==> src/rtl/rev_cnt_sched_if.sv <==
// rtl/rev_cnt_sched_if.sv - command/status bundle for the reversible counter scheduler
// The abort line exists only when REV_CNT_SCHED_ABORT_EN is defined.
interface rev_cnt_sched_if;
    logic       req;
    logic       dir;
    logic [3:0] steps;
    logic       sweep;
    logic [3:0] lo;
    logic [3:0] hi;
`ifdef REV_CNT_SCHED_ABORT_EN
    logic       abort;
`endif
    logic       ack;
    logic       busy;
    logic       done;
    logic       err;
    logic       S;
    logic [3:0] cnt;
    logic       Rc;

    modport master (
`ifdef REV_CNT_SCHED_ABORT_EN
        output abort,
`endif
        output req, dir, steps, sweep, lo, hi,
        input  ack, busy, done, err, S, cnt, Rc
    );

    modport slave (
`ifdef REV_CNT_SCHED_ABORT_EN
        input  abort,
`endif
        input  req, dir, steps, sweep, lo, hi,
        output ack, busy, done, err, S, cnt, Rc
    );
endinterface

==> src/rtl/rev_cnt_sched.sv <==
// rtl/rev_cnt_sched.sv - reversible 4-bit counter with single-run and bounded sweep commands
// Optional abort input enabled by defining REV_CNT_SCHED_ABORT_EN.
module rev_cnt_sched #(
    parameter int SWEEP_TURNS = 2
) (
    input  logic           clk,
    input  logic           rst,
    rev_cnt_sched_if.slave bus
);
    typedef enum logic [1:0] {IDLE, RUN, SWEEP, DONE} state_t;

    state_t     state, state_nx;
    logic [3:0] cnt_q, cnt_nx;
    logic [3:0] lo_q, lo_nx;
    logic [3:0] hi_q, hi_nx;
    logic [3:0] turn_q, turn_nx;
    logic [4:0] rem_q, rem_nx;
    logic       s_q, s_nx;
    logic       ack_q, ack_nx;
    logic       err_q, err_nx;
    logic       abort_hit;
    logic [3:0] step_val;
    logic [3:0] bound;

`ifdef REV_CNT_SCHED_ABORT_EN
    assign abort_hit = bus.abort;
`else
    assign abort_hit = 1'b0;
`endif

    assign step_val = s_q ? cnt_q + 4'd1 : cnt_q - 4'd1;
    assign bound    = s_q ? hi_q : lo_q;

    always_ff @(posedge clk or negedge rst) begin
        if (!rst) begin
            state <= IDLE;
        end else begin
            state <= state_nx;
        end
    end

    always_ff @(posedge clk or negedge rst) begin
        if (!rst) begin
            cnt_q  <= 4'd0;
            lo_q   <= 4'd0;
            hi_q   <= 4'd0;
            turn_q <= 4'd0;
            rem_q  <= 5'd0;
            s_q    <= 1'b0;
            ack_q  <= 1'b0;
            err_q  <= 1'b0;
        end else begin
            cnt_q  <= cnt_nx;
            lo_q   <= lo_nx;
            hi_q   <= hi_nx;
            turn_q <= turn_nx;
            rem_q  <= rem_nx;
            s_q    <= s_nx;
            ack_q  <= ack_nx;
            err_q  <= err_nx;
        end
    end

    always_comb begin
        state_nx = state;
        cnt_nx   = cnt_q;
        lo_nx    = lo_q;
        hi_nx    = hi_q;
        turn_nx  = turn_q;
        rem_nx   = rem_q;
        s_nx     = s_q;
        ack_nx   = 1'b0;
        err_nx   = 1'b0;
        case (state)
            IDLE: begin
                if (bus.req) begin
                    lo_nx    = bus.lo;
                    hi_nx    = bus.hi;
                    s_nx     = bus.dir;
                    rem_nx   = (bus.steps == 4'd0) ? 5'd16 : {1'b0, bus.steps};
                    turn_nx  = 4'd0;
                    ack_nx   = 1'b1;
                    state_nx = bus.sweep ? SWEEP : RUN;
                end
            end
            RUN: begin
                if (abort_hit) begin
                    err_nx   = 1'b1;
                    state_nx = DONE;
                end else begin
                    cnt_nx = step_val;
                    rem_nx = rem_q - 5'd1;
                    if (rem_q == 5'd1) state_nx = DONE;
                end
            end
            SWEEP: begin
                if (abort_hit || (lo_q > hi_q)) begin
                    err_nx   = 1'b1;
                    state_nx = DONE;
                end else if (cnt_q != bound) begin
                    cnt_nx = step_val;
                end else begin
                    // dwell: reverse without moving, count the turn
                    s_nx    = ~s_q;
                    turn_nx = turn_q + 4'd1;
                    if (turn_q + 4'd1 == 4'(SWEEP_TURNS)) state_nx = DONE;
                end
            end
            DONE: state_nx = IDLE;
            default: state_nx = IDLE;
        endcase
    end

    assign bus.ack  = ack_q;
    assign bus.busy = (state == RUN) || (state == SWEEP);
    assign bus.done = (state == DONE);
    assign bus.err  = err_q;
    assign bus.S    = s_q;
    assign bus.cnt  = cnt_q;
    assign bus.Rc   = (s_q && (cnt_q == 4'd15)) || (!s_q && (cnt_q == 4'd0));
endmodule

==> src/flat_wrapper.sv <==
// flat-port wrapper written by rule: the top's interface ports become plain ports
module rev_cnt_sched_flat 
#(
    parameter int SWEEP_TURNS = 2
)
  (clk, rst, bus_req, bus_dir, bus_steps, bus_sweep, bus_lo, bus_hi, bus_ack, bus_busy, bus_done, bus_err, bus_S, bus_cnt, bus_Rc);
  rev_cnt_sched_if bus_i ();
  input  logic clk;
  input  logic rst;
  input wire logic [$bits(bus_i.req)-1:0] bus_req;
  input wire logic [$bits(bus_i.dir)-1:0] bus_dir;
  input wire logic [$bits(bus_i.steps)-1:0] bus_steps;
  input wire logic [$bits(bus_i.sweep)-1:0] bus_sweep;
  input wire logic [$bits(bus_i.lo)-1:0] bus_lo;
  input wire logic [$bits(bus_i.hi)-1:0] bus_hi;
  output wire logic [$bits(bus_i.ack)-1:0] bus_ack;
  output wire logic [$bits(bus_i.busy)-1:0] bus_busy;
  output wire logic [$bits(bus_i.done)-1:0] bus_done;
  output wire logic [$bits(bus_i.err)-1:0] bus_err;
  output wire logic [$bits(bus_i.S)-1:0] bus_S;
  output wire logic [$bits(bus_i.cnt)-1:0] bus_cnt;
  output wire logic [$bits(bus_i.Rc)-1:0] bus_Rc;
  assign bus_i.req = bus_req;
  assign bus_i.dir = bus_dir;
  assign bus_i.steps = bus_steps;
  assign bus_i.sweep = bus_sweep;
  assign bus_i.lo = bus_lo;
  assign bus_i.hi = bus_hi;
  assign bus_ack = bus_i.ack;
  assign bus_busy = bus_i.busy;
  assign bus_done = bus_i.done;
  assign bus_err = bus_i.err;
  assign bus_S = bus_i.S;
  assign bus_cnt = bus_i.cnt;
  assign bus_Rc = bus_i.Rc;
  rev_cnt_sched #(.SWEEP_TURNS(SWEEP_TURNS)) u_core (.clk(clk), .rst(rst), .bus(bus_i));
endmodule
==> config.mk <==
export PLATFORM = asap7
export DESIGN_NAME = rev_cnt_sched_flat
export DESIGN_NICKNAME = d
export VERILOG_FILES = /design/src/rtl/rev_cnt_sched_if.sv /design/src/rtl/rev_cnt_sched.sv /design/src/flat_wrapper.sv
export SDC_FILE = /design/constraint.sdc
export NUM_CORES = 1
export LEC_CHECK = 0
export ABC_CLOCK_PERIOD_IN_PS = 240
export BUFFER_PORTS_ARGS = -buffer_cell BUFx4_ASAP7_75t_R
export CORE_ASPECT_RATIO = 0.6
export CORE_UTILIZATION = 40
export CORNER = BC
export DETAILED_ROUTE_END_ITERATION = 8
export SYNTH_ARGS = -nofsm -noshare
export SYNTH_HDL_FRONTEND = slang
export SYNTH_SLANG_ARGS = --single-unit
export TNS_END_PERCENT = 20
==> constraint.sdc <==
# times in ps, capacitances in fF
create_clock -name clk -period 240 [get_ports clk]
set_input_delay 72 -clock clk [delete_from_list [all_inputs] [get_ports clk]]
set_output_delay 72 -clock clk [all_outputs]
set_load 3 [all_outputs]
# Word level (Yosys, flattened, before mapping)
# Cells that the tools add are included.
[classes]
n_reduce_logical = 16
order_cmp = 1
addsub = 4
bitwise_logic = 1
eq_ne = 14
mux = 27
[op_table]
columns = ["cell", "count"]
rows = [
  ["two-way mux 4 bit", 7],
  ["one-hot mux 4 bit (2 select lines)", 2],
  ["two-way mux 2 bit", 6],
  ["two-way mux 5 bit", 2],
  ["one-hot mux 5 bit (2 select lines)", 1],
  ["adder 4 x 1 -> 4 bit (second input constant)", 2],
  ["logical NOT 4 bit", 2],
  ["one-hot mux 2 bit (4 select lines)", 1],
  ["AND reduction 4 bit", 2],
  ["two-way mux 1 bit", 7],
  ["inequality test 2 bit (second input constant)", 3],
  ["nonzero test 2 bit", 3],
  ["== test 5 x 1 -> 1 bit (second input constant)", 1],
  ["subtractor 5 x 1 -> 5 bit (second input constant)", 1],
  ["== test 2 bit (second input constant)", 2],
  ["== test 4 x 2 -> 1 bit (second input constant)", 1],
  ["== test 4 bit (second input constant)", 1],
  ["greater-than comparator 4 bit", 1],
  ["inequality test 2 x 1 -> 1 bit (second input constant)", 2],
  ["inequality test 4 bit", 1],
  ["AND reduction 2 bit", 2],
  ["subtractor 4 x 1 -> 4 bit (second input constant)", 1],
  ["inequality test 3 x 1 -> 1 bit (second input constant)", 1],
  ["inequality test 3 x 2 -> 1 bit (second input constant)", 1],
  ["8 further kinds", 10],
]
[totals]
ff_bits = 26
output_inout_bits = 10
word_cells = 72
input_bits = 17

# Longest topological paths before layout
# Gate-level depths: netlist of run 1.
[depth]
ltp_word = 6
depth_mapped = 8

# Worst setup path before layout of run 1
# No wires, ideal clock.
[synth_path]
kind = "register -> register"
from = "register u_core.s_q, in the netlist u_core.bus.S"
to = "register u_core.turn_q[2]"
setup_slack_ps = 19.5
stages_incl_launch_ff = 8
n_path_buf = 1
arrival_time_ps = 205.6
path_cell_list = "DFFASRHQNx1 -> BUFx12f -> AND2x4 -> AO21x2 -> XNOR2x2 -> AND4x1 -> AND5x1 -> AO221x1"
[synth_via]
elab_chain_cells = 4
[synth_rtl]
columns = ["item", "line_no", "source"]
rows = [
  ["start: declaration", "rev_cnt_sched.sv:18", "logic s_q, s_nx;"],
  ["start signal: assignment", "rev_cnt_sched.sv:58", "s_q <= s_nx;"],
  ["two-way mux 4 bit", "rev_cnt_sched.sv:32", "assign bound = s_q ? hi_q : lo_q;"],
  ["inequality test 4 bit", "rev_cnt_sched.sv:100", "end else if (cnt_q != bound) begin"],
  ["inequality test 2 bit (no line)", "--", ""],
  ["AND reduction 4 bit (no line)", "--", ""],
  ["end signal: assignment", "rev_cnt_sched.sv:56", "turn_q <= turn_nx;"],
  ["end: declaration", "rev_cnt_sched.sv:16", "logic [3:0] turn_q, turn_nx;"],
]
# Every way passes these cells.
# A chain may end at the register's enable or synchronous reset.

# Worst setup path in the final report of run 1
[layout_path]
from = "register u_core.s_q, in the netlist u_core.bus.S"
to = "output bus_Rc"
[layout_via]
elab_chain_cells = 3
word_cells_on_any_way = 4
[layout_rtl]
columns = ["item", "line_no", "source"]
rows = [
  ["logical NOT 1 bit", "rev_cnt_sched.sv:120", "assign bus.Rc = (s_q && (cnt_q == 4'd15)) || (!s_q && (cnt_q == 4'd0));"],
  ["logical AND 1 bit", "rev_cnt_sched.sv:120", ""],
  ["logical OR 1 bit (*)", "rev_cnt_sched.sv:120", ""],
  ["end: declaration", "flat_wrapper.sv:22", "output wire logic [$bits(bus_i.Rc)-1:0] bus_Rc;"],
]
# Mark *: on every way between the ends. The rest lies on a longest branch, timed or not.

==> results.sh, run 1 <==
export IMPL_syn_cell_area_um2=26.4
export IMPL_yosys_area_top_type_share=0.373
export IMPL_fp_dieW_um=12.5
export IMPL_maxSlewViolCount=0
export IMPL_final_core_util=0.511
export IMPL_path_cells="BUFx3 > AND4x2 > AND2x2 > AO21x1 > BUFx4f"
export IMPL_grt_pass1_wl_um=892
export IMPL_synth_area_leaders="DFFASRHQNx1, AO21x1, AND2x2"
export IMPL_grt_overflow_total=0
export IMPL_syn2layout_area_growth_pct=25.0
export IMPL_start_util=0.409
export IMPL_yosys_register_bits=26
export IMPL_ys_seq_area_frac=0.373
export IMPL_critPathCapture="bus_Rc"
export IMPL_violations="setup timing"
export IMPL_end_kind="output port"
export IMPL_hold_viol=0
export IMPL_clock_sinks=26
export IMPL_num_vias=2063
export IMPL_grt_max_degree=27
export IMPL_root_buffer="BUFx2"
export IMPL_ys_flop_type="DFFASRHQNx1"
export IMPL_core_rowCount=23
export IMPL_cpPeakStageDelay_ps=49
export IMPL_tightest_slew_ps=62.1
export IMPL_placed_cell_area_um2=31.6
export IMPL_ys_top_cells_by_count="INVx1, DFFASRHQNx1, AO21x1"
export IMPL_die_h_um=8.30
export IMPL_layout_drive_gt1_share=0.380
export IMPL_grtUsageTotal=0.0683
export IMPL_yosysMostFrequentCell="INVx1"
export IMPL_ir_drop_uv=14300
export IMPL_hold_path_class="input port to async pin"
export IMPL_fin_area_um2=33.1
export IMPL_crit_reg2reg_launch="u_core.bus.S"
export IMPL_clk_pin_slew_ps=35
export IMPL_cp_slowest_cell="DFFASRHQNx1"
export IMPL_critPathLaunchType="flip-flop"
export IMPL_slew_headroom=0.806
export IMPL_gp_congestion=0.533
export IMPL_ant_nets=0
export IMPL_fin_crit_sh=1.03
export IMPL_drc=0
export IMPL_die_area_um2=104
export IMPL_clock_latency_ps=39
export IMPL_io_pins=27
export IMPL_total_leakage_power_nw=18.5
export IMPL_htreeDepth=1
export IMPL_finalClockSkew_ps=4.32
export IMPL_cp_required_ps=168
export IMPL_cts_buffers=3
export IMPL_worst_slack_ps=-7.86
export IMPL_synth_warnings=1
export IMPL_synth_cells=198
export IMPL_power_total_mw=1.38
export IMPL_port_buffers=26
export IMPL_crit_arrival_ps=176
export IMPL_async_flop_share=1.00
export IMPL_firstDrtPassIters=3
export IMPL_drv_cap=0
export IMPL_rr_worst_depth=8
export IMPL_fmax_ghz=4.03
export IMPL_routed_wl_um=549
export IMPL_cts_tree="done"
export IMPL_syn_area_per_cell_um2=0.134
export IMPL_yosys_area_top_type="DFFASRHQNx1"
export IMPL_grt_pass1_vias=1941
export IMPL_dp_hpwl_um=419
export IMPL_status="complete, but fails checks"
export IMPL_antennaDiodeCount=0
export IMPL_wire_per_inst_um=1.76
export IMPL_final_nets=285
export IMPL_min_period_ps=248
export IMPL_critPathMaxFanout=4
export IMPL_rsz0062_at_grt="true"
export IMPL_whs_ps=32.5
export IMPL_clk_path_buf_depth=2
export IMPL_finalSetupViolCount=1
export IMPL_r2r_end="u_core.bus.cnt[0]"
export IMPL_first_iter_violations=53
export IMPL_power_density_mw_per_mm2=41700
export IMPL_criticalPathCategory="flip-flop to output port"
export IMPL_synth_cell_types=39
export IMPL_setup_tns_final_ps=-7.86
export IMPL_cts_hold_buf=0
export IMPL_vias_per_cell=6.61
export IMPL_cp_startpoint="u_core.bus.S"
export IMPL_core_um2=64.7
export IMPL_rrSetupSlack_ps=7
[what timing repair did]
action	4_1_cts	5_1_grt
pin swaps	1	1
endpoints found under the hold margin	0	0
setup buffers	10	0
setup endpoints to repair	2	5
resized for setup	2	4
[cells by family (layout without fill, tap and decap cells)]
logic type,count (synthesis),in the layout,share of synthesized area
compound gates,54,54,0.223
xor+xnor,11,11,0.0689
fa+ha+maj,1,1,0.00772
buf+inv,36,79,0.0799
flops,26,26,0.373
other cells,1,26,0.00165
simple gates,69,69,0.246
[through the flow]
stage	worst slack (ps)	cells
after floorplan	19.5	223
after global placement	17.4	298
after detailed placement	12.9	298
final	-7.86	312
after CTS	-7.55	312
after global routing	-14.2	312
[report_power, final]
part / internal (mW) / leakage, nW / total, mW / switching (mW)
logic: 0.507 / 15.3 / 0.962 / 0.455
clock network: 0.0360 / 0.283 / 0.0875 / 0.0515
registers: 0.260 / 2.96 / 0.331 / 0.0707
[state kept, by name (all words and copies together) (netlist names)]
register and count:
u_core.bus.err 1, u_core.bus.S 1, u_core.bus.ack 1, u_core.bus.cnt 4
u_core.turn_q 4, u_core.lo_q 4, u_core.hi_q 4, u_core.state 2
u_core.rem_q 5
[worst max-delay path, delay by kind of cell, from the launching register on]
family	cells	cell delay (ps)
DFF	1	49
and+or+nand+nor	2	41
buffers and inverters	2	35
AOI/OAI and AO/OA	1	12
[cell type report]
cell class / instances / area (um2)
Multi-Input combinational cell: 135 / 14.5
Clock buffer: 4 / 0.394
Timing Repair Buffer: 46 / 4.48
Tap cell: 46 / 1.34
Inverter: 29 / 1.34
Sequential cell: 26 / 9.86
Tie cell: 26 / 1.14
Fill cell: 364 / 31.7
[cell usage in the layout (no fill, tap or decap), drive strengths merged, types with 3 or more instances in the layout]
cell type,count
TIEHI,26
BUF,50
NAND2,10
OA21,6
AND2,17
AND5,3
AND4,6
INV,29
OR4,3
OR3,9
DFFASRHQN,26
OA211,11
XNOR2,10
AND3,9
AO21,23
NOR2,7
[how the worst min path moves through the flow]
stage                     cells after the start             from              end  slack, ps
after floorplan                               1  u_core.rem_q[1]  u_core.rem_q[1]         40
after global placement                        1  u_core.rem_q[1]  u_core.rem_q[1]         44
after detailed placement                      1  u_core.rem_q[1]  u_core.rem_q[1]         44
after CTS                                     1              rst  u_core.rem_q[1]         35
after global routing                          1              rst  u_core.rem_q[1]         34
final                                         1              rst  u_core.rem_q[1]         32
[metal layers]
layer  global-route usage  vias up  routed length [um]
M5                 0.0133        0                  16
M2                  0.180     1141                 250
M7                      0        -                   0
M6                      0        0                   0
M4                 0.0228       20                  42
M1                      -      789                   -
M3                  0.119      113                 240
Note: power is estimated with default switching activity, not from simulation.
==> inputs of run 2 (changes only) <==
- GPL_TIMING_DRIVEN: not set -> 0
==> run 2 against run 1 <==
The run still ends with setup timing unresolved. Largest cell class unchanged. Register-to-register slack lost 14 ps. Count of clock-buffer cells in the layout shrank 1. Sequential share of layout area is 0.37 points higher. Utilization is 0.63 points lower.
==> results.sh, run 2 (synthesis results as in run 1) <==
export IMPL_grt_max_degree=27
export IMPL_num_vias=2008
export IMPL_violations="setup timing"
export IMPL_clock_latency_ps=37
export IMPL_cts_hold_buf=0
export IMPL_rr_worst_depth=8
export IMPL_ir_drop_uv=16100
export IMPL_fmax_ghz=4.03
export IMPL_crit_reg2reg_launch="u_core.bus.S"
export IMPL_root_buffer="BUFx2"
export IMPL_ant_nets=0
export IMPL_die_h_um=8.30
export IMPL_final_core_util=0.505
export IMPL_rrSetupSlack_ps=-7
export IMPL_grt_overflow_total=0
export IMPL_final_cells=305
export IMPL_slew_headroom=0.829
export IMPL_core_rowCount=23
export IMPL_dp_hpwl_um=411
export IMPL_wire_per_inst_um=1.80
export IMPL_dp_cells=295
export IMPL_power_density_mw_per_mm2=41300
export IMPL_cts_tree="done"
export IMPL_routed_wl_um=548
export IMPL_final_cell_mix="INVx1, DFFASRHQNx1, TIEHIx1"
export IMPL_crit_arrival_ps=176
export IMPL_clock_sinks=26
export IMPL_maxSlewViolCount=0
export IMPL_first_iter_violations=53
export IMPL_finalSetupViolCount=5
export IMPL_grt_pass1_vias=1809
export IMPL_core_um2=64.7
export IMPL_clk_pin_slew_ps=31
export IMPL_clk_path_buf_depth=2
export IMPL_critPathMaxFanout=4
export IMPL_finalClockSkew_ps=3.25
export IMPL_hold_viol=0
export IMPL_total_leakage_power_nw=18.3
export IMPL_start_util=0.409
export IMPL_drv_cap=0
export IMPL_htreeDepth=1
export IMPL_fin_crit_sh=1.03
export IMPL_top_register="u_core.rem_q"
export IMPL_largest_reg_flops=5
export IMPL_rsz0062_at_grt="true"
export IMPL_io_pins=27
export IMPL_cts_buffers=3
export IMPL_tightest_slew_ps=54.7
export IMPL_grtUsageTotal=0.0666
export IMPL_gp_congestion=0.517
export IMPL_drc=0
export IMPL_final_nets=279
export IMPL_firstDrtPassIters=2
export IMPL_min_period_ps=248
export IMPL_vias_per_cell=6.58
export IMPL_die_area_um2=104
export IMPL_critPathLaunchType="flip-flop"
export IMPL_worst_slack_ps=-8.21
export IMPL_antennaDiodeCount=0
export IMPL_grt_pass1_wl_um=864
export IMPL_r2r_end="u_core.turn_q[2]"
export IMPL_port_buffers=26
export IMPL_status="complete, but fails checks"
export IMPL_power_total_mw=1.35
export IMPL_criticalPathCategory="flip-flop to output port"
export IMPL_fp_dieW_um=12.5
export IMPL_syn2layout_area_growth_pct=23.5
export IMPL_setup_tns_final_ps=-21.3
export IMPL_cp_required_ps=168
export IMPL_end_kind="output port"
export IMPL_hold_path_class="input port to async pin"
export IMPL_layout_drive_gt1_share=0.375
[run 2: cell types whose count changed in the layout (fill, tap and decap cells not counted), sizes merged]
cell and change:
BUF -7
[run 2: how the worst max path moves through the flow]
| stage | start | endpoint |
|---|---|---|
| 5_1_grt | u_core.bus.S | bus_Rc |
| 3_3_place_gp | u_core.bus.S | u_core.turn_q[2] |
| 2_1_floorplan | u_core.bus.S | u_core.turn_q[2] |
| 6_report | u_core.bus.S | bus_Rc |
| 4_1_cts | u_core.bus.S | bus_Rc |
| 3_5_place_dp | u_core.bus.S | u_core.turn_q[2] |
[run 2: layer usage]
layer | wire, um | up-vias | GRT usage | part of all wire
M7 | 0 | - | 0 | 0
M6 | 0 | 0 | 0 | 0
M5 | 18 | 0 | 0.0150 | 0.033
M4 | 38 | 20 | 0.0224 | 0.069
M3 | 232 | 92 | 0.112 | 0.42
M2 | 259 | 1121 | 0.178 | 0.47
M1 | - | 775 | - | -
[run 2: layout make-up]
cell class | count | area (um2)
Fill cell | 392 | 32.1
Multi-Input combinational cell | 135 | 14.6
Sequential cell | 26 | 9.86
Timing Repair Buffer | 33 | 3.28
Inverter | 29 | 1.40
Tap cell | 46 | 1.34
Tie cell | 26 | 1.14
Buffer | 7 | 0.831
Clock buffer | 3 | 0.219
[run 2: what timing repair did]
action | 4_1_cts | 5_1_grt
setup buffers | 6 | 1
endpoints found under the setup margin | 2 | 7
resized for setup | 11 | 4
pin swaps | 3 | 2
[run 2: through the flow]
stage / instance area, um2 / hold slack [ps] / setup slack, ps
floorplan: 27.5 / 40.3 / 19.5
global placement: 31.5 / 44.1 / 5.29
detailed placement: 31.5 / 44.1 / 5.93
CTS: 32.5 / 37.7 / -9.94
global route: 32.7 / 35.3 / -13.5
finish: 32.7 / 35.8 / -8.21
[run 2: critical path, cell delays in order (launching register included)]
cell	delay (ps)
DFFASRHQNx1	51
BUFx12	22
AND4x2	25
AND2x2	15
AO21x1	12
BUFx4f	14
[run 2: power by group]
part / internal, mW / leakage (nW) / total (mW) / switching, mW
clock: 0.0173 / 0.130 / 0.0653 / 0.0480
combinational: 0.498 / 15.2 / 0.962 / 0.463
sequential: 0.260 / 2.96 / 0.323 / 0.0626
==> inputs of run 3 (changes only) <==
- CELL_PAD_IN_SITES_DETAIL_PLACEMENT: not set -> 0
- CELL_PAD_IN_SITES_GLOBAL_PLACEMENT: not set -> 1
- PLACE_DENSITY_LB_ADDON: not set -> 0.1
==> run 3 against run 2 <==
The run still ends with setup timing unresolved. Critical path depth unchanged. Flip-flop and latch count unchanged. Sequential power increased by 2%. Critical path type unchanged. Critical endpoint unchanged.
==> results.sh, run 3 (synthesis results as in run 1) <==
export IMPL_grt_max_degree=27
export IMPL_cp_required_ps=168
export IMPL_critPathCapture="bus_Rc"
export IMPL_cts_hold_buf=0
export IMPL_start_util=0.409
export IMPL_port_buffers=26
export IMPL_fin_crit_sh=1.09
export IMPL_total_leakage_power_nw=17.8
export IMPL_cts_buffers=3
export IMPL_routed_wl_um=550
export IMPL_firstDrtPassIters=3
export IMPL_grtUsageTotal=0.0680
export IMPL_clk_path_buf_depth=2
export IMPL_hold_viol=0
export IMPL_cpPeakStageDelay_ps=57
export IMPL_rsz0062_at_grt="true"
export IMPL_cts_tree="done"
export IMPL_grt_overflow_total=0
export IMPL_die_area_um2=104
export IMPL_core_rowCount=23
export IMPL_final_cell_mix="INVx1, DFFASRHQNx1, TIEHIx1"
export IMPL_critPathMaxFanout=4
export IMPL_clock_sinks=26
export IMPL_whs_ps=36.6
export IMPL_drc=0
export IMPL_vias_per_cell=6.82
export IMPL_rrSetupSlack_ps=-15
export IMPL_slew_headroom=0.837
export IMPL_critPathLaunchType="flip-flop"
export IMPL_r2r_end="u_core.bus.cnt[0]"
export IMPL_finalClockSkew_ps=3.29
export IMPL_use_m3=0.117
export IMPL_area_sequential_um2=9.86
export IMPL_status="complete, but fails checks"
export IMPL_worst_slack_ps=-20.8
export IMPL_multiInputGateArea_um2=14.6
export IMPL_tightest_slew_ps=52.2
export IMPL_num_vias=2040
export IMPL_io_pins=27
export IMPL_maxSlewViolCount=0
export IMPL_wire_per_inst_um=1.84
export IMPL_fin_area_um2=32.1
export IMPL_cpLargestDelayFamily="flip-flops"
export IMPL_dp_hpwl_um=419
export IMPL_layout_drive_gt1_share=0.352
export IMPL_crit_buf_inv=2
export IMPL_fp_dieW_um=12.5
export IMPL_cp_startpoint="u_core.bus.S"
export IMPL_finalSetupViolCount=11
export IMPL_die_h_um=8.30
export IMPL_path_depth=5
export IMPL_setup_tns_final_ps=-95.6
export IMPL_syn2layout_area_growth_pct=21.4
export IMPL_hold_path_class="input port to async pin"
export IMPL_grt_pass1_vias=1877
export IMPL_clk_pin_slew_ps=32
export IMPL_violations="setup timing"
export IMPL_fmax_ghz=3.83
export IMPL_end_kind="output port"
export IMPL_root_buffer="BUFx2"
export IMPL_grt_busiest_layer="M2"
export IMPL_htreeDepth=1
export IMPL_criticalPathCategory="flip-flop to output port"
export IMPL_crit_reg2reg_launch="u_core.bus.S"
export IMPL_top_register="u_core.rem_q"
export IMPL_power_total_mw=1.32
export IMPL_power_density_mw_per_mm2=41200
export IMPL_first_iter_violations=57
export IMPL_ir_drop_uv=15400
export IMPL_antennaDiodeCount=0
export IMPL_min_period_ps=261
export IMPL_crit_arrival_ps=189
export IMPL_cp_slowest_cell="DFFASRHQNx1"
export IMPL_path_cells="BUFx12 > AND4x2 > AND2x2 > AO21x1 > BUFx4f"
export IMPL_drv_cap=0
export IMPL_rr_worst_depth=9
export IMPL_fillCellCount=376
export IMPL_ant_nets=0
export IMPL_final_nets=273
export IMPL_clock_latency_ps=38
export IMPL_largest_reg_flops=5
export IMPL_gp_congestion=0.529
export IMPL_core_um2=64.7
export IMPL_final_common_cell="INVx1"
export IMPL_grt_pass1_wl_um=894
export IMPL_use_m4=0.0181
export IMPL_placed_cell_area_um2=31.5
export IMPL_gr_usage_m2=0.185
-- run 3: cell count changes in the layout (fill, tap and decap cells not counted) --
cell    previous run  this run
AO21x2             3         2
INVx1             26        27
INVx2              1         0
BUFx3              8         2
AO21x1            20        21
-- run 3: timing repair --
| item | 4_1_cts | 5_1_grt |
|---|---|---|
| endpoints found under the setup margin | 2 | 12 |
| gates cloned | 0 | 0 |
| setup buffers | 1 | 0 |
| pin swaps | 2 | 1 |
| hold endpoints to repair | 0 | 0 |
| resized for setup | 12 | 1 |
-- run 3: worst reg2reg max path: cells and delay by family (launching register included) --
kind	cells	stage delay [ps]
compound gates	2	41
simple gates	2	42
xor+xnor	2	38
flops	1	58
buf+inv	3	65
-- run 3: stage by stage --
stage | util | cells | worst slack [ps]
floorplan | - | 223 | 19.5
global placement | 0.487 | 295 | 5.77
detailed placement | 0.487 | 295 | 5.86
CTS | 0.496 | 299 | -21.9
global route | 0.496 | 299 | -26.8
finish | 0.496 | 299 | -20.8
-- run 3: layout make-up --
| class | count | share of cell area |
|---|---|---|
| Sequential cell | 26 | 0.307 |
| Timing Repair Buffer | 27 | 0.0858 |
| Tap cell | 46 | 0.0418 |
| Clock buffer | 3 | 0.00681 |
| Inverter | 29 | 0.0431 |
| Tie cell | 26 | 0.0354 |
| Multi-Input combinational cell | 135 | 0.454 |
| Buffer | 7 | 0.0259 |
-- run 3: how the worst min path moves through the flow --
stage | slack (ps) | startpoint | end | cells past startpoint
6_report | 37 | rst | u_core.rem_q[1] | 1
4_1_cts | 36 | rst | u_core.rem_q[0] | 1
3_3_place_gp | 44 | u_core.rem_q[1] | u_core.rem_q[1] | 1
5_1_grt | 36 | rst | u_core.rem_q[0] | 1
2_1_floorplan | 40 | u_core.rem_q[1] | u_core.rem_q[1] | 1
3_5_place_dp | 43 | u_core.rem_q[1] | u_core.rem_q[1] | 1
-- run 3: layer usage --
| metal | vias to the layer above | routed length [um] |
|---|---|---|
| M4 | 21 | 46 |
| M7 | - | 0 |
| M5 | 0 | 18 |
| M3 | 124 | 231 |
| M1 | 763 | - |
| M2 | 1132 | 253 |
| M6 | 0 | 0 |
-- run 3: report_power, final --
group,switching [mW],total [mW],internal [mW],leakage (nW)
Combinational,0.453,0.928,0.475,14.7
Sequential,0.0693,0.329,0.260,2.96
Clock,0.0493,0.0665,0.0173,0.130
Total,0.571,1.32,0.752,17.8
